--- config.mk ---
export PLATFORM = asap7
export DESIGN_NAME = uart_rx_engine
export DESIGN_NICKNAME = d
export VERILOG_FILES = /design/src/rtl/uart_pkg.sv /design/src/rtl/uart_sync.sv /design/src/rtl/uart_rx_engine.sv
export SDC_FILE = /design/constraint.sdc
export NUM_CORES = 1
export LEC_CHECK = 0
export ABC_CLOCK_PERIOD_IN_PS = 240
export BUFFER_PORTS_ARGS = -buffer_cell BUFx2_ASAP7_75t_R
export CORE_UTILIZATION = 54
export CORNER = BC
export DETAILED_ROUTE_END_ITERATION = 8
export PLACE_DENSITY = 0.78
export SYNTH_ARGS = -nofsm -noshare
export SYNTH_HDL_FRONTEND = slang
export SYNTH_HIERARCHICAL = 1
export SYNTH_MINIMUM_KEEP_SIZE = 0
export SYNTH_SLANG_ARGS = --single-unit
--- constraint.sdc ---
# times in ps, capacitances in fF
create_clock -name clk_i -period 240 [get_ports clk_i]
set_input_delay 48 -clock clk_i [delete_from_list [all_inputs] [get_ports clk_i]]
set_output_delay 48 -clock clk_i [all_outputs]
set_load 3 [all_outputs]
--- src/rtl/uart_pkg.sv ---
// Shared types and constants for the UART receive path.
package uart_pkg;

  typedef enum logic [2:0] {
    ST_IDLE,
    ST_START,
    ST_DATA,
    ST_PARITY,
    ST_STOP1,
    ST_STOP2,
    ST_BRK_WAIT
  } rx_state_t;

  localparam logic [1:0] PARITY_NONE = 2'b00;
  localparam logic [1:0] PARITY_EVEN = 2'b01;
  localparam logic [1:0] PARITY_ODD  = 2'b10;

  localparam int MIN_DATA_BITS = 5;

  // Data-bit count from the "bits minus one" field, clamped to [MIN_DATA_BITS, max_bits].
  function automatic logic [3:0] clamp_bits(input logic [3:0] ds, input int max_bits);
    int n;
    n = int'(ds) + 1;
    if (n > max_bits)
      clamp_bits = 4'(max_bits);
    else if (n < MIN_DATA_BITS)
      clamp_bits = 4'(MIN_DATA_BITS);
    else
      clamp_bits = 4'(n);
  endfunction

endpackage

--- src/rtl/uart_sync.sv ---
// Flop-chain synchroniser for an asynchronous serial line; idles high after reset.
module uart_sync #(
  parameter int STAGES = 2
) (
  input  logic clk_i,
  input  logic rst_i,
  input  logic d_i,
  output logic q_o
);

  logic [STAGES-1:0] r_chain;

  always_ff @(posedge clk_i) begin
    if (!rst_i)
      r_chain <= '1;
    else
      r_chain <= {r_chain[STAGES-2:0], d_i};
  end

  assign q_o = r_chain[STAGES-1];

endmodule

--- src/rtl/uart_rx_engine.sv ---
// Oversampled UART receiver with break detection and a one-entry output holding register.
// Build option UART_RX_MAJORITY_EN: 2-of-3 majority sampling around mid-bit.
module uart_rx_engine
  import uart_pkg::*;
#(
  parameter int DATA_W      = 8,
  parameter int OVERSAMPLE  = 16,
  parameter int SYNC_STAGES = 2
) (
  input  logic              clk_i,
  input  logic              rst_i,
  input  logic [15:0]       cr_clk_div_i,
  input  logic [3:0]        cr_ds_i,
  input  logic [1:0]        cr_p_i,
  input  logic              cr_s_i,
  input  logic              uart_rx_i,
  output logic [DATA_W-1:0] data_o,
  output logic              parity_err_o,
  output logic              frame_err_o,
  output logic              break_o,
  output logic              output_valid_o,
  input  logic              output_ready_i,
  output logic              overrun_o
);

  localparam int HALF  = OVERSAMPLE / 2;
  localparam int CNT_W = $clog2(OVERSAMPLE);
`ifdef UART_RX_MAJORITY_EN
  localparam int DEC_CNT = HALF;
`else
  localparam int DEC_CNT = HALF - 1;
`endif

  logic              w_rx;
  logic              r_rx_d;
  rx_state_t         r_state;
  rx_state_t         w_state_next;
  logic [15:0]       r_div;
  logic [15:0]       r_clk_div;
  logic [CNT_W-1:0]  r_tick_cnt;
  logic [3:0]        r_nbits;
  logic [3:0]        r_bit_cnt;
  logic [1:0]        r_par;
  logic              r_stop2;
  logic [DATA_W-1:0] r_shift;
  logic [DATA_W-1:0] w_bit_sel;
  logic              r_par_acc;
  logic              r_zero;
  logic              r_perr;
  logic              r_ferr;
  logic              r_cmp;
  logic              r_cmp_brk;
  logic [DATA_W-1:0] r_data;
  logic              r_hold_perr;
  logic              r_hold_ferr;
  logic              r_hold_brk;
  logic              r_valid;
  logic              r_overrun;
  logic              w_tick;
  logic              w_decide;
  logic              w_bit;
  logic              w_start_edge;
  logic              w_par_en;
  logic              w_last_data;
  logic              w_cmp;
  logic              w_brk;

  uart_sync #(.STAGES(SYNC_STAGES)) u_sync (
    .clk_i (clk_i),
    .rst_i (rst_i),
    .d_i   (uart_rx_i),
    .q_o   (w_rx)
  );

  assign w_tick       = (r_state != ST_IDLE) && (r_div == r_clk_div);
  assign w_decide     = w_tick && (r_tick_cnt == CNT_W'(DEC_CNT));
  assign w_start_edge = (r_state == ST_IDLE) && r_rx_d && !w_rx;
  assign w_par_en     = (r_par == PARITY_EVEN) || (r_par == PARITY_ODD);
  assign w_last_data  = (r_bit_cnt == r_nbits - 4'd1);

`ifdef UART_RX_MAJORITY_EN
  logic r_s_a;
  logic r_s_b;

  // The first two of three samples; the third is the live line at the decision tick.
  always_ff @(posedge clk_i) begin
    if (!rst_i) begin
      r_s_a <= 1'b1;
      r_s_b <= 1'b1;
    end else if (w_tick) begin
      if (r_tick_cnt == CNT_W'(HALF - 2)) r_s_a <= w_rx;
      if (r_tick_cnt == CNT_W'(HALF - 1)) r_s_b <= w_rx;
    end
  end

  assign w_bit = (r_s_a & r_s_b) | (r_s_a & w_rx) | (r_s_b & w_rx);
`else
  assign w_bit = w_rx;
`endif

  genvar gi;
  for (gi = 0; gi < DATA_W; gi++) begin : g_bit_sel
    assign w_bit_sel[gi] = (r_bit_cnt == 4'(gi));
  end

  always_comb begin
    w_state_next = r_state;
    w_cmp        = 1'b0;
    w_brk        = 1'b0;
    case (r_state)
      ST_IDLE:   if (w_start_edge) w_state_next = ST_START;
      ST_START:  if (w_decide) w_state_next = w_bit ? ST_IDLE : ST_DATA;
      ST_DATA:   if (w_decide && w_last_data) w_state_next = w_par_en ? ST_PARITY : ST_STOP1;
      ST_PARITY: if (w_decide) w_state_next = ST_STOP1;
      ST_STOP1: begin
        if (w_decide) begin
          if (r_zero && !w_bit) begin
            w_brk        = 1'b1;
            w_cmp        = 1'b1;
            w_state_next = ST_BRK_WAIT;
          end else if (r_stop2) begin
            w_state_next = ST_STOP2;
          end else begin
            w_cmp        = 1'b1;
            w_state_next = ST_IDLE;
          end
        end
      end
      ST_STOP2: begin
        if (w_decide) begin
          w_cmp        = 1'b1;
          w_state_next = ST_IDLE;
        end
      end
      ST_BRK_WAIT: if (w_rx) w_state_next = ST_IDLE;
      default:     w_state_next = ST_IDLE;
    endcase
  end

  always_ff @(posedge clk_i) begin
    if (!rst_i)
      r_state <= ST_IDLE;
    else
      r_state <= w_state_next;
  end

  // Frame datapath; r_shift/r_perr/r_ferr stay intact for the cycle after completion.
  always_ff @(posedge clk_i) begin
    if (!rst_i) begin
      r_rx_d     <= 1'b1;
      r_div      <= '0;
      r_clk_div  <= '0;
      r_tick_cnt <= '0;
      r_nbits    <= 4'd0;
      r_bit_cnt  <= 4'd0;
      r_par      <= PARITY_NONE;
      r_stop2    <= 1'b0;
      r_shift    <= '0;
      r_par_acc  <= 1'b0;
      r_zero     <= 1'b0;
      r_perr     <= 1'b0;
      r_ferr     <= 1'b0;
      r_cmp      <= 1'b0;
      r_cmp_brk  <= 1'b0;
    end else begin
      r_rx_d    <= w_rx;
      r_cmp     <= w_cmp;
      r_cmp_brk <= w_brk;

      if (r_state == ST_IDLE || w_tick)
        r_div <= '0;
      else
        r_div <= r_div + 16'd1;

      if (r_state == ST_IDLE)
        r_tick_cnt <= '0;
      else if (w_tick)
        r_tick_cnt <= (r_tick_cnt == CNT_W'(OVERSAMPLE - 1)) ? '0 : r_tick_cnt + 1'b1;

      if (w_start_edge) begin
        r_clk_div <= cr_clk_div_i;
        r_nbits   <= clamp_bits(cr_ds_i, DATA_W);
        r_par     <= cr_p_i;
        r_stop2   <= cr_s_i;
        r_bit_cnt <= 4'd0;
        r_shift   <= '0;
        r_par_acc <= 1'b0;
        r_zero    <= 1'b1;
        r_perr    <= 1'b0;
        r_ferr    <= 1'b0;
      end

      if (w_decide) begin
        case (r_state)
          ST_DATA: begin
            r_shift   <= r_shift | ({DATA_W{w_bit}} & w_bit_sel);
            r_par_acc <= r_par_acc ^ w_bit;
            r_bit_cnt <= r_bit_cnt + 4'd1;
            if (w_bit) r_zero <= 1'b0;
          end
          ST_PARITY: begin
            r_perr <= r_par_acc ^ w_bit ^ (r_par == PARITY_ODD);
            if (w_bit) r_zero <= 1'b0;
          end
          ST_STOP1, ST_STOP2: if (!w_bit) r_ferr <= 1'b1;
          default: ;
        endcase
      end
    end
  end

  // A completing frame is accepted if the slot is empty or is being drained this cycle.
  always_ff @(posedge clk_i) begin
    if (!rst_i) begin
      r_data      <= '0;
      r_hold_perr <= 1'b0;
      r_hold_ferr <= 1'b0;
      r_hold_brk  <= 1'b0;
      r_valid     <= 1'b0;
      r_overrun   <= 1'b0;
    end else begin
      r_overrun <= 1'b0;
      if (r_valid && output_ready_i)
        r_valid <= 1'b0;
      if (r_cmp) begin
        if (!r_valid || output_ready_i) begin
          r_data      <= r_shift;
          r_hold_perr <= r_perr & ~r_cmp_brk;
          r_hold_ferr <= r_ferr;
          r_hold_brk  <= r_cmp_brk;
          r_valid     <= 1'b1;
        end else begin
          r_overrun <= 1'b1;
        end
      end
    end
  end

  assign data_o         = r_data;
  assign parity_err_o   = r_hold_perr;
  assign frame_err_o    = r_hold_ferr;
  assign break_o        = r_hold_brk;
  assign output_valid_o = r_valid;
  assign overrun_o      = r_overrun;

endmodule

# [Yosys cells after proc, flatten, opt, wreduce, memory -nomap -nowiden]
# Cells that the tools add are included.
[totals] reg_bits=80 latchBits=0 mem_bits_rw=0 romBits=0 inputBits=27 output_inout_bits=13 word_cells=131 memories=0
[classes] addsub=5 n_mul=0 n_div=0 n_lt_le_gt_ge=2 eq_ne=26 shifts=0 n_mux=45 n_bitwise=7 n_reduce_logical=23
[ops] cell="3-bit 2-to-1 mux" n=10
[ops] cell="4-bit 2-to-1 mux" n=6
[ops] cell="8-bit 2-to-1 mux" n=3
[ops] cell="1-bit 2-to-1 mux" n=23
[ops] cell="3-bit case mux with 7 select lines" n=1
[ops] cell="4-bit by 3-bit equality test with 1-bit output, second input constant" n=5
[ops] cell="16-bit by 1-bit adder with 16-bit output, second input constant" n=1
[ops] cell="16-bit equality test" n=1
[ops] cell="2-bit != test, second input constant" n=6
[ops] cell="3-bit equality test, second input constant" n=3
[ops] cell="4-bit by 1-bit adder with 4-bit output, second input constant" n=2
[ops] cell="8-bit bitwise AND" n=1
[ops] cell="4-bit by 2-bit equality test with 1-bit output, second input constant" n=2
[ops] cell="8-bit bitwise OR" n=1
[ops] cell="2-bit OR reduction" n=4
[ops] cell="1-bit logical AND" n=7
[ops] cell="7-bit AND reduction" n=1
[ops] cell="3-bit by 2-bit equality test with 1-bit output, second input constant" n=2
[ops] cell="4-bit by 1-bit adder with 5-bit output, second input constant" n=1
[ops] cell="5-bit by 4-bit greater-than comparator with 1-bit output, second input constant" n=1
[ops] cell="5-bit by 3-bit < comparator with 1-bit output, second input constant" n=1
[ops] cell="4-bit by 1-bit equality test with 1-bit output, second input constant" n=1
[ops] cell="4-bit equality test" n=1
[ops] cell="4-bit equality test, second input constant" n=1
[ops] cell="other kinds (17)" n=23

# [Logic depth before layout (Yosys ltp)]
# Gate-level depths: netlist (run 1).
[logic_depth] ltp_word=7 depth_mapped=9

# [Modules after synthesis]
# The synthesis (run 1) kept the hierarchy.
[by_module_without_submodules] mod="uart_rx_engine" instances=1 cells_per_inst=411 area_each_um2=54.660 seq_area_each_um2=22.745
[by_module_without_submodules] mod="uart_sync" instances=1 cells_per_inst=6 area_each_um2=0.977 seq_area_each_um2=0.583

# [Worst setup path before layout (run 1)]
# OpenSTA, ideal clock, no wires.
[synth_path] kind="register to register" from="reg r_div[0]" to="reg r_state[2]" t_arrival_ps=250.2 required_ps=229.9 setup_slack_ps=-20.3 stages_incl_launch_ff=9 path_buffers=1 period_less_slack_ps=260.3 cell_sequence="DFFHQNx1 XOR2x2 OR4x1 OR5x1 BUFx3 OR5x1 OA211x2 OR3x1 OA211x2"
[synth_via] elab_chain_len=6 word_cells_on_any_way=10 classes_between="6 x eq/ne; 4 x reduce/logical"
[synth_lines] element="from (decl)" line_no="uart_rx_engine.sv:38" rtl="logic [15:0] r_div;"
[synth_lines] element="from (signal assigned)" line_no="uart_rx_engine.sv:173" rtl="r_div <= r_div + 16'd1;"
[synth_lines] element="16-bit equality test *" line_no="uart_rx_engine.sv:75" rtl="assign w_tick = (r_state != ST_IDLE) && (r_div == r_clk_div);"
[synth_lines] element="1-bit logical AND *" line_no="uart_rx_engine.sv:75"
[synth_lines] element="1-bit logical AND *" line_no="uart_rx_engine.sv:76" rtl="assign w_decide = w_tick && (r_tick_cnt == CNT_W'(DEC_CNT));"
[synth_lines] element="1-bit logical AND" line_no="uart_rx_engine.sv:113" rtl="ST_DATA: if (w_decide && w_last_data) w_state_next = w_par_en ? ST_PARITY : ST_STOP1;"
[synth_lines] element="2-bit != test (no line)"
[synth_lines] element="7-bit AND reduction (no line) *"
[synth_lines] element="to (signal assigned)" line_no="uart_rx_engine.sv:144" rtl="r_state <= w_state_next;"
[synth_lines] element="to (decl)" line_no="uart_rx_engine.sv:36" rtl="rx_state_t r_state;"
# Mark *: on every way between the ends. The rest lies on a longest branch, timed or not.
# A chain may end at the register's enable or synchronous reset.

# [Worst setup path in the final report (run 1)]
[layout_path] from="reg r_div[11]" to="reg r_state[2]"
# The elaborated chain is that of the path after synthesis.

==> metrics.md, run 1 <==
| Metric | Value |
|---|---|
| Unique masters post-synth | `31` |
| Cts hold-fix bufs | `0` |
| Die ar. | `148 um2` |
| Cell taking the most area after synthesis | `DFFHQNx1` |
| Hold Crit Class | `in -> reg` |
| Share of post-route cells with drive strength above 1 | `44.3%` |
| Final Skew | `3.91 ps` |
| Layout Utilization | `64.3%` |
| Worst slew margin | `67.3%` |
| First-pass GRT wire length | `1.59 mm` |
| Filler cells | `532` |
| Nets | `517` |
| Final Max Slew Viols | `0` |
| Synth warnings | `33` |
| Number of synthesized register bits | `80` |
| Power density over the cells | `19300 nW/um2` |
| Most used cell along the critical path | `OA211x2` |
| TritonCTS clock tree | `done` |
| Most common cell in the netlist | `DFFHQNx1` |
| Commonest cells in the netlist | `80 x DFFHQNx1, 46 x INVx1, 35 x OA211x2` |
| CTS root buffer | `BUFx2` |
| Tightest Pin Transition | `105 ps` |
| Setup ws final | `-8.08 ps` |
| Syn nets | `444` |
| Post-synthesis cell area | `55.6 um2` |
| Post-Layout Cell Count | `568` |
| Clock Sinks | `80` |
| Leakage | `45.1 nW` |
| Synthesized instance count | `417` |
| DRT iter0 DRCs | `81` |
| Synth async-reset ratio | `0%` |
| Hold Fails Final Rpt | `0` |
| Via count | `3895` |
| Routed vias/inst | `6.86` |
| Core Rows | `37` |
| # port buffers | `39` |
| Post-synthesis sequential area ratio | `41.9%` |
| Yosys top cell area share | `41.9%` |
| Synth-to-layout area growth | `16.6%` |
| Vias in the first global route | `3631` |
| Chip height | `12.2 um` |
| Setup TNS | `-19.9 ps` |
| Status | `finished with violations` |
| Max Cap Viol | `0` |
| CP max-delay cell | `DFFHQNx1` |
| Initial DRT Pass Iterations | `4` |
| Final Critical Period | `248 ps` |
| Largest net degree at the start of global routing | `57` |
| Final setup fails | `13` |
| RSZ-0062 raised after global routing | `yes` |
| Starting Density | `55.2%` |
| Crit share post-route | `103%` |
| VDD IR max | `6.12 mV` |
| Max Clock Freq | `4.03 GHz` |
| CP Data Arrival Time | `294 ps` |
| Ant diodes | `0` |
| DP HPWL | `694 um` |
| Worst-Skew Late Latency | `48 ps` |
| DR DRC count | `0` |
| Clock-pin transition on the worst setup and hold timing paths | `27 ps` |
| CP Capture Type | `flip-flop` |
| CTS max path bufs | `2` |
| Crit path cell chain | `XOR2x2 -> OR4x1 -> OR5x1 -> BUFx3 -> OA21x2 -> OA211x2 -> OR3x1 -> OA211x2` |
| Core area | `101 um2` |
| Die Span X | `12.2 um` |
| WS Path Type | `reg -> reg` |
| Io pins | `40` |
| Hold_ws | `7.86 ps` |
| CP required | `286 ps` |
| Htree depth | `3` |
| Critical path peak fanout | `5` |
| Worst setup SP type | `flip-flop` |
| WL per Instance | `1.68 um` |
| Gpl congestion | `0.559` |
| Failing checks | `setup timing` |
| Grt ovf | `0` |
| Ys flop type | `DFFHQNx1` |
| Syn Area/Cell | `0.133 um2` |
| Total Wirelength | `956 um` |
| All-Layer GR Usage | `8.08%` |
| CTS buffer count | `9` |
| Max incr delay on CP | `48 ps` |
| Number of routed nets with antenna violations | `0` |
| Placed cell count | `546` |
| Largest cells by area after synthesis | `DFFHQNx1 42%, OA211x2 7.3%, XOR2x2 6.3%, NAND2x1 5.0%, INVx1 3.6%` |
## timing repair
| item | 4_1_cts | 5_1_grt |
|---|---|---|
| gates resized for setup | 2 | 7 |
| cloned | 0 | 1 |
| setup endpoints to repair | 5 | 20 |
| setup buffers | 3 | 3 |
| pin swaps | 1 | 5 |
## registers in the layout (all words and copies together) (netlist names), 3 cells and up
name,flops
r_clk_div,16
r_div,16
data_o,8
r_shift,8
r_bit_cnt,4
r_nbits,4
r_tick_cnt,4
r_state,3
## cell usage in the layout (no fill, tap or decap), types with 2 or more instances in the layout
| cell type | n |
|---|---|
| AND3x1 | 20 |
| NOR2x1 | 16 |
| OR5x1 | 5 |
| OR2x2 | 6 |
| AND2x2 | 20 |
| INVx1 | 46 |
| AOI21x1 | 3 |
| BUFx6f | 4 |
| OR3x1 | 22 |
| XOR2x2 | 22 |
| OA211x2 | 35 |
| BUFx3 | 47 |
| INVx3 | 2 |
| XNOR2x2 | 6 |
| AND4x1 | 7 |
| DFFHQNx1 | 79 |
| AO32x1 | 12 |
| BUFx4f | 2 |
| OAI21x1 | 6 |
| OR4x1 | 4 |
| NAND2x1 | 32 |
| AOI211x1 | 2 |
| BUFx2 | 49 |
| NAND2x2 | 2 |
| AO21x1 | 11 |
| OA21x2 | 14 |
| AND5x1 | 7 |
| AOI221x1 | 2 |
## cell families (layout without fill, tap and decap cells)
| logic type | after synthesis | after routing | synth area share (%) |
|---|---|---|---|
| AO/OA/AOI/OAI | 86 | 86 | 17.7 |
| flip-flops | 80 | 80 | 41.9 |
| buffers and inverters | 75 | 152 | 7.42 |
| XOR/XNOR | 28 | 28 | 8.07 |
| AND/OR/NAND/NOR | 148 | 148 | 24.9 |
## layout make-up
cell class                      instances  area [um2]  area share [%]
Multi-Input combinational cell        262        28.4            43.8
Sequential cell                        80        23.3            36.0
Inverter                               47        2.07            3.19
Clock buffer                           13        1.20            1.84
Tap cell                               74        2.16            3.33
Timing Repair Buffer                   90        7.54            11.6
Clock inverter                          2       0.146           0.225
## per-layer routing
metal | up-vias | wire length, um | GRT usage (%)
M7 | - | 0 | 0
M6 | 0 | 0 | 0
M5 | 0 | 33 | 2.95
M4 | 42 | 75 | 2.20
M3 | 187 | 446 | 15.4
M2 | 2081 | 401 | 19.1
M1 | 1585 | - | -
## critical path: cells and delay by family (launching register included)
kind	cells	cell delay, ps
and+or+nand+nor	3	84
AOI/OAI and AO/OA	3	68
DFF	1	48
xor gates and xnor gates	1	23
buffers and inverters	1	21
## stage by stage
| step | area (um2) | worst slack, ps | total power (W) |
|---|---|---|---|
| after floorplan | 55.7 | -15.4 | 0.000887 |
| after global placement | 62.4 | -10.2 | 0.000934 |
| after detailed placement | 62.4 | -14.5 | 0.000939 |
| after CTS | 64.2 | -5.22 | 0.00123 |
| after global routing | 64.9 | -11.0 | 0.00129 |
| final | 64.9 | -8.08 | 0.00125 |
## report_power, final
part	internal [W]	total (W)	switching, W
registers	0.000556	0.000584	0.0000279
clock network	0.000108	0.000279	0.000170
logic	0.000210	0.000392	0.000182
## path summary, 6_finish.rpt
check / cells after the start / end / slack [ps] / start
worst max-delay path: 8 / r_state[2]$_SDFFE_PN0P_ / -8 / r_div[11]$_SDFF_PP0_
worst max register to register: 8 / r_state[2]$_SDFFE_PN0P_ / -8 / r_div[11]$_SDFF_PP0_
worst min-delay path: 3 / u_sync/r_chain[0]$_SDFF_PN1_ / 8 / uart_rx_i
worst min register to register: 1 / u_sync/r_chain[1]$_SDFF_PN1_ / 34 / u_sync/r_chain[0]$_SDFF_PN1_
No activity file was read; power rests on OpenSTA's default activity.
==> inputs of run 2 (changes only) <==
--- a/config.mk
+++ b/config.mk
@@ -5,11 +5,12 @@
 export SDC_FILE = /design/constraint.sdc
 export NUM_CORES = 1
 export LEC_CHECK = 0
-export ABC_CLOCK_PERIOD_IN_PS = 240
+export ABC_CLOCK_PERIOD_IN_PS = 210
 export BUFFER_PORTS_ARGS = -buffer_cell BUFx2_ASAP7_75t_R
 export CORE_UTILIZATION = 54
 export CORNER = BC
 export DETAILED_ROUTE_END_ITERATION = 8
+export GPL_TIMING_DRIVEN = 1
 export PLACE_DENSITY = 0.78
 export SYNTH_ARGS = -nofsm -noshare
 export SYNTH_HDL_FRONTEND = slang
==> constraint.sdc (replaced) <==
# times in ps, capacitances in fF
create_clock -name clk_i -period 210 [get_ports clk_i]
set_input_delay 42 -clock clk_i [delete_from_list [all_inputs] [get_ports clk_i]]
set_output_delay 42 -clock clk_i [all_outputs]
set_load 3 [all_outputs]
==> run 2 against run 1 <==
Against the previous run:
- the run still ends with setup timing unresolved
- register-to-register slack lost 20 ps
- via count is 2.4% higher
- maximum frequency rose by 4.3%
- critical endpoint unchanged
- worst setup slack got worse by 20 ps
- clock skew increased by 0.20 ps
- largest cell class unchanged
- die area stayed put
- sequential power rose by 14%
- utilization increased by 3.6 points
- critical path type unchanged
- critical path depth is 1 lower
- global-route usage up 0.15 points
- count of clock-buffer cells in the layout is the same
==> metrics.md, run 2 (synthesis gave the netlist of run 1 again) <==
| Metric | Value |
|---|---|
| Status | `finished with violations (unchanged)` |
| Failing checks | `setup timing (unchanged)` |
| Post-Layout Cell Count | `602 (was 568)` |
| Core Rows | `37 (unchanged)` |
| Worst-Skew Late Latency | `49 ps (was 48 ps)` |
| Max Clock Freq | `4.20 GHz (was 4.03 GHz)` |
| DR DRC count | `0 (unchanged)` |
| CTS root buffer | `BUFx2 (unchanged)` |
| Final Instance Area | `68.5 um2 (was 64.9 um2)` |
| Htree depth | `3 (unchanged)` |
| TritonCTS clock tree | `done (unchanged)` |
| RSZ-0062 raised after global routing | `yes (unchanged)` |
| WS Path Type | `reg -> reg (unchanged)` |
| Worst slew margin | `62.9% (was 67.3%)` |
| Clock Sinks | `80 (unchanged)` |
| Ant diodes | `0 (unchanged)` |
| Grt ovf | `0 (unchanged)` |
| Clock-pin transition on the worst setup and hold timing paths | `32 ps (was 27 ps)` |
| Max Cap Viol | `0 (unchanged)` |
| CP Capture Type | `flip-flop (unchanged)` |
| Final setup fails | `41 (was 13)` |
| Part of the power in registers | `41.7% (was 46.5%)` |
| Largest net degree at the start of global routing | `57 (unchanged)` |
| Hold Crit Class | `in -> reg (unchanged)` |
| Placed cell count | `573 (was 546)` |
| DP HPWL | `727 um (was 694 um)` |
| All-Layer GR Usage | `8.23% (was 8.08%)` |
| Int Power | `0.00114 W (was 0.000874 W)` |
| Tightest Pin Transition | `119 ps (was 105 ps)` |
| Clock power share | `28.7% (was 22.2%)` |
| Gpl congestion | `0.561 (was 0.559)` |
| CTS buffer count | `9 (unchanged)` |
| Nets | `550 (was 517)` |
| CP Data Arrival Time | `286 ps (was 294 ps)` |
| Final Skew | `4.12 ps (was 3.91 ps)` |
| Crit share post-route | `113% (was 103%)` |
| Regs by FF count | `r_clk_div (16), r_div (16) (unchanged)` |
| Routed vias/inst | `6.62 (was 6.86)` |
| Vias in the first global route | `3640 (was 3631)` |
| CTS max path bufs | `2 (unchanged)` |
| Power density over the cells | `23300 nW/um2 (was 19300 nW/um2)` |
| Synth-to-layout area growth | `23.1% (was 16.6%)` |
| Critical path peak fanout | `4 (was 5)` |
| Die ar. | `148 um2 (unchanged)` |
| Hold Fails Final Rpt | `0 (unchanged)` |
| Worst setup SP type | `flip-flop (unchanged)` |
| Die Span X | `12.2 um (unchanged)` |
| Core area | `101 um2 (unchanged)` |
| Most frequent cells in the layout | `79 x DFFHQNx1, 79 x BUFx3, 49 x BUFx2, 46 x INVx1, 35 x OA211x2 (was 79 x DFFHQNx1, 49 x BUFx2, 47 x BUFx3, 46 x INVx1, 35 x OA211x2)` |
| # port buffers | `39 (unchanged)` |
| Via count | `3987 (was 3895)` |
| Total Wirelength | `973 um (was 956 um)` |
| Comb power frac | `29.6% (was 31.2%)` |
| Total power | `0.00159 W (was 0.00125 W)` |
| WL per Instance | `1.62 um (was 1.68 um)` |
| Leakage | `50.3 nW (was 45.1 nW)` |
| VDD IR max | `8.09 mV (was 6.12 mV)` |
| CP required | `258 ps (was 286 ps)` |
| Chip height | `12.2 um (unchanged)` |
| Starting Density | `55.2% (unchanged)` |
| Io pins | `40 (unchanged)` |
| Initial DRT Pass Iterations | `4 (unchanged)` |
| DP Area | `65.0 um2 (was 62.4 um2)` |
| Final Critical Period | `238 ps (was 248 ps)` |
| Sw power | `0.000457 W (was 0.000381 W)` |
| Final Max Slew Viols | `0 (unchanged)` |
| Number of routed nets with antenna violations | `0 (unchanged)` |
| Share of post-route cells with drive strength above 1 | `47.7% (was 44.3%)` |
| Layout Utilization | `67.9% (was 64.3%)` |
| DRT iter0 DRCs | `158 (was 81)` |
| First-pass GRT wire length | `1.62 mm (was 1.59 mm)` |
| Switching part of the total | `28.7% (was 30.3%)` |
| Setup ws final | `-27.9 ps (was -8.08 ps)` |
-- run 2: cell types whose count changed in the layout (fill, tap and decap cells not counted) --
cell,delta
NAND2x1,-1
NAND2x2,+1
BUFx24,+2
INVx3,-1
OR5x2,-1
NOR3x1,+1
INVx6,+1
BUFx4f,-1
BUFx3,+32
INVx5,+1
NOR3x2,-1
OR5x1,+1
-- run 2: final cells by class --
type,instances,area (um2)
repair buffers,123,10.4
flip-flops and latches,80,23.3
fillers,475,32.4
multi-input cells,262,28.3
clock inverters,3,0.292
clock buffers,13,1.88
inverters,47,2.07
well taps,74,2.16
-- run 2: repair_timing --
action	in CTS	in global routing
pin swaps	19	4
hold buffers	1	0
hold endpoints to repair	1	0
gates cloned	0	0
endpoints found under the setup margin	41	41
setup buffers	10	2
resized for setup	4	1
-- run 2: layer usage --
layer | part of all wire [%] | track usage, % | vias up | routed length, um
M1 | - | - | 1653 | -
M2 | 41 | 20.4 | 2063 | 402
M3 | 45 | 15.1 | 240 | 439
M4 | 11 | 2.58 | 31 | 106
M5 | 2.6 | 2.47 | 0 | 25
M6 | 0 | 0 | 0 | 0
M7 | 0 | 0 | - | 0
-- run 2: through the flow --
stage                     setup TNS (ps)  hold slack, ps  worst slack [ps]
after floorplan                     -462            33.2             -45.4
after global placement              -605            33.7             -30.7
after detailed placement            -697            34.0             -34.1
after CTS                           -637            9.24             -28.0
after global routing                -815            5.99             -31.5
final                               -628            9.77             -27.9
-- run 2: power groups by stage --
stage | registers (W) | clock network, W | logic [W]
floorplan | 0.000693 | 0 | 0.000322
global placement | 0.000687 | 0 | 0.000436
detailed placement | 0.000688 | 0 | 0.000443
CTS | 0.000664 | 0.000460 | 0.000469
global route | 0.000667 | 0.000477 | 0.000488
finish | 0.000664 | 0.000457 | 0.000472
-- run 2: path summary, 6_finish.rpt --
path / start / to / slack, ps / depth (start not counted)
min reg2reg: u_sync/r_chain[0]$_SDFF_PN1_ / u_sync/r_chain[1]$_SDFF_PN1_ / 35 / 1
max: r_clk_div[2]$_SDFFE_PN0P_ / r_state[2]$_SDFFE_PN0P_ / -28 / 7
min: cr_p_i[0] / r_par[0]$_SDFFE_PN0P_ / 10 / 2
max reg2reg: r_clk_div[2]$_SDFFE_PN0P_ / r_state[2]$_SDFFE_PN0P_ / -28 / 7
-- run 2: worst max-delay path, cell delays in order, from the launching register on --
cell and delay [ps]:
DFFHQNx1 46, XOR2x2 23, OR4x1 25, OR5x1 34, OR5x1 32, OA211x2 31, OR3x1 20, OA211x2 25
==> inputs of run 3 (changes only) <==
--- a/config.mk
+++ b/config.mk
@@ -11,7 +11,7 @@
 export CORNER = BC
 export DETAILED_ROUTE_END_ITERATION = 8
 export GPL_TIMING_DRIVEN = 1
-export PLACE_DENSITY = 0.78
+export PLACE_DENSITY = 0.76
 export SYNTH_ARGS = -nofsm -noshare
 export SYNTH_HDL_FRONTEND = slang
 export SYNTH_HIERARCHICAL = 1
==> run 3 against run 2 <==
Against the previous run:
- the run still ends with setup timing unresolved
- utilization shrank 0.51 points
- largest power group unchanged
- cell count fell by 1.0%
- register-to-register slack worse by 2 ps
- sequential share of layout area increased by 0.26 points
- sequential power about the same
- clock skew shrank 0.11 ps
- critical path type unchanged
- largest cell class unchanged
- critical endpoint unchanged
==> metrics.md, run 3 (synthesis gave the netlist of run 1 again) <==
| Metric | Value |
|---|---|
| WL per Instance | `1.64 um (was 1.62 um)` |
| Max Clock Freq | `4.16 GHz (was 4.20 GHz)` |
| Vias in the first global route | `3731 (was 3640)` |
| CP required | `250 ps (was 258 ps)` |
| DP HPWL | `726 um (was 727 um)` |
| Initial DRT Pass Iterations | `3 (was 4)` |
| Clock-pin transition on the worst setup and hold timing paths | `28 ps (was 32 ps)` |
| Number of routed nets with antenna violations | `0 (unchanged)` |
| All-Layer GR Usage | `8.37% (was 8.23%)` |
| Int Power | `0.00108 W (was 0.00114 W)` |
| VDD IR max | `7.52 mV (was 8.09 mV)` |
| Final Critical Period | `240 ps (was 238 ps)` |
| Leakage | `49.5 nW (was 50.3 nW)` |
| CP Data Arrival Time | `280 ps (was 286 ps)` |
| Placed cell count | `573 (unchanged)` |
| CTS root buffer | `BUFx2 (unchanged)` |
| Die ar. | `148 um2 (unchanged)` |
| CTS buffer count | `9 (unchanged)` |
| Core area | `101 um2 (unchanged)` |
| Routed vias/inst | `6.60 (was 6.62)` |
| Failing checks | `setup timing (unchanged)` |
| Grt ovf | `0 (unchanged)` |
| DP Area | `65.0 um2 (about the same)` |
| Layout Utilization | `67.4% (was 67.9%)` |
| Ant diodes | `0 (unchanged)` |
| TritonCTS clock tree | `done (unchanged)` |
| Status | `finished with violations (unchanged)` |
| First-pass GRT wire length | `1.64 mm (was 1.62 mm)` |
| Sw power | `0.000438 W (was 0.000457 W)` |
| Synth-to-layout area growth | `22.1% (was 23.1%)` |
| Starting Density | `55.2% (unchanged)` |
| Part of the power in registers | `43.8% (was 41.7%)` |
| Commonest non-fill, non-tap cell in the layout | `DFFHQNx1` |
| Tightest Pin Transition | `72.9 ps (was 119 ps)` |
| CP Capture Type | `flip-flop (unchanged)` |
| Chip height | `12.2 um (unchanged)` |
| Clock power share | `24.1% (was 28.7%)` |
| Worst-Skew Late Latency | `47 ps (was 49 ps)` |
| Io pins | `40 (unchanged)` |
| Die Span X | `12.2 um (unchanged)` |
| WS Path Type | `reg -> reg (unchanged)` |
| DRT iter0 DRCs | `84 (was 158)` |
| Crit share post-route | `114% (was 113%)` |
| Worst setup SP type | `flip-flop (unchanged)` |
| Hold Crit Class | `in -> reg (unchanged)` |
| Htree depth | `3 (unchanged)` |
| Max Cap Viol | `0 (unchanged)` |
| Final setup fails | `29 (was 41)` |
| RSZ-0062 raised after global routing | `yes (unchanged)` |
| Gpl congestion | `0.544 (was 0.561)` |
| Regs by FF count | `r_clk_div (16), r_div (16) (unchanged)` |
| Share of post-route cells with drive strength above 1 | `47.5% (was 47.7%)` |
| # port buffers | `39 (unchanged)` |
| Power density over the cells | `22300 nW/um2 (was 23300 nW/um2)` |
| Clock Sinks | `80 (unchanged)` |
| Setup ws final | `-30.2 ps (was -27.9 ps)` |
| DR DRC count | `0 (unchanged)` |
| Total Wirelength | `975 um (was 973 um)` |
| Hold Fails Final Rpt | `0 (unchanged)` |
| Post-Layout Cell Count | `596 (was 602)` |
| Critical path peak fanout | `5 (was 4)` |
| Final Instance Area | `68.0 um2 (was 68.5 um2)` |
| Switching part of the total | `28.9% (was 28.7%)` |
| Comb power frac | `32.0% (was 29.6%)` |
| Worst slew margin | `77.2% (was 62.9%)` |
| Final Max Slew Viols | `0 (unchanged)` |
| Nets | `545 (was 550)` |
| Core Rows | `37 (unchanged)` |
| Via count | `3936 (was 3987)` |
| Most frequent cells in the layout | `79 x DFFHQNx1, 69 x BUFx3, 50 x BUFx2, 46 x INVx1, 35 x OA211x2 (was 79 x DFFHQNx1, 79 x BUFx3, 49 x BUFx2, 46 x INVx1, 35 x OA211x2)` |
| CTS max path bufs | `2 (unchanged)` |
| Final Skew | `4.00 ps (was 4.12 ps)` |
| Largest net degree at the start of global routing | `57 (unchanged)` |
run 3: cell count changes in the layout (fill, tap and decap cells not counted), sizes merged:
cell,previous run,this run
BUF,136,132
INV,50,48
run 3: what timing repair did:
item                                   in CTS  in global routing
resized for setup                           7                  3
setup endpoints to repair                  30                 40
pin swaps                                   3                  8
setup buffers                               5                  1
hold buffers                                0                  1
cloned                                      1                  0
endpoints found under the hold margin       0                  1
run 3: cell type report:
cell class	instances	area, um2
Tap cell	74	2.16
Fill cell	490	32.9
Timing Repair Buffer	118	10.3
Inverter	47	2.07
Clock inverter	1	0.0729
Sequential cell	80	23.3
Clock buffer	14	1.55
Multi-Input combinational cell	262	28.5
run 3: power by group through the flow:
| stage | registers (W) | clock network (W) | logic (W) |
|---|---|---|---|
| finish | 0.000664 | 0.000366 | 0.000485 |
| detailed placement | 0.000688 | 0 | 0.000440 |
| floorplan | 0.000693 | 0 | 0.000322 |
| global route | 0.000666 | 0.000385 | 0.000505 |
| global placement | 0.000686 | 0 | 0.000435 |
| CTS | 0.000664 | 0.000369 | 0.000470 |
run 3: through the flow:
step	power (W)	hold slack (ps)	setup TNS (ps)	setup slack [ps]
floorplan	0.00101	33.2	-462	-45.4
global placement	0.00112	33.8	-444	-32.0
detailed placement	0.00113	34.3	-575	-36.1
CTS	0.00150	1.92	-606	-29.6
global route	0.00156	8.30	-789	-34.3
finish	0.00151	12.1	-617	-30.2
run 3: worst paths after layout:
kind	from	to	slack, ps	depth (start not counted)
max reg2reg	r_div[0]$_SDFF_PP0_	r_state[2]$_SDFFE_PN0P_	-30	8
min	cr_clk_div_i[13]	r_clk_div[13]$_SDFFE_PN0P_	12	2
min reg2reg	u_sync/r_chain[0]$_SDFF_PN1_	u_sync/r_chain[1]$_SDFF_PN1_	33	1
max	r_div[0]$_SDFF_PP0_	r_state[2]$_SDFFE_PN0P_	-30	8
run 3: per-layer routing:
layer | track usage (%) | wire length, um | share of wire (%) | vias to the layer above
M4 | 2.34 | 80 | 8.2 | 25
M2 | 20.1 | 419 | 43 | 2104
M5 | 2.81 | 26 | 2.7 | 0
M7 | 0 | 0 | 0 | -
M6 | 0 | 0 | 0 | 0
M3 | 15.9 | 448 | 46 | 166
M1 | - | - | - | 1641
run 3: critical path: stages, from the launching register on:
cell and delay [ps]:
DFFHQNx2 47, XOR2x2 22, OR4x1 24, OR5x1 36, BUFx3 22, OA21x2 17, OA211x2 25, NOR2x1 15
OA211x2 22
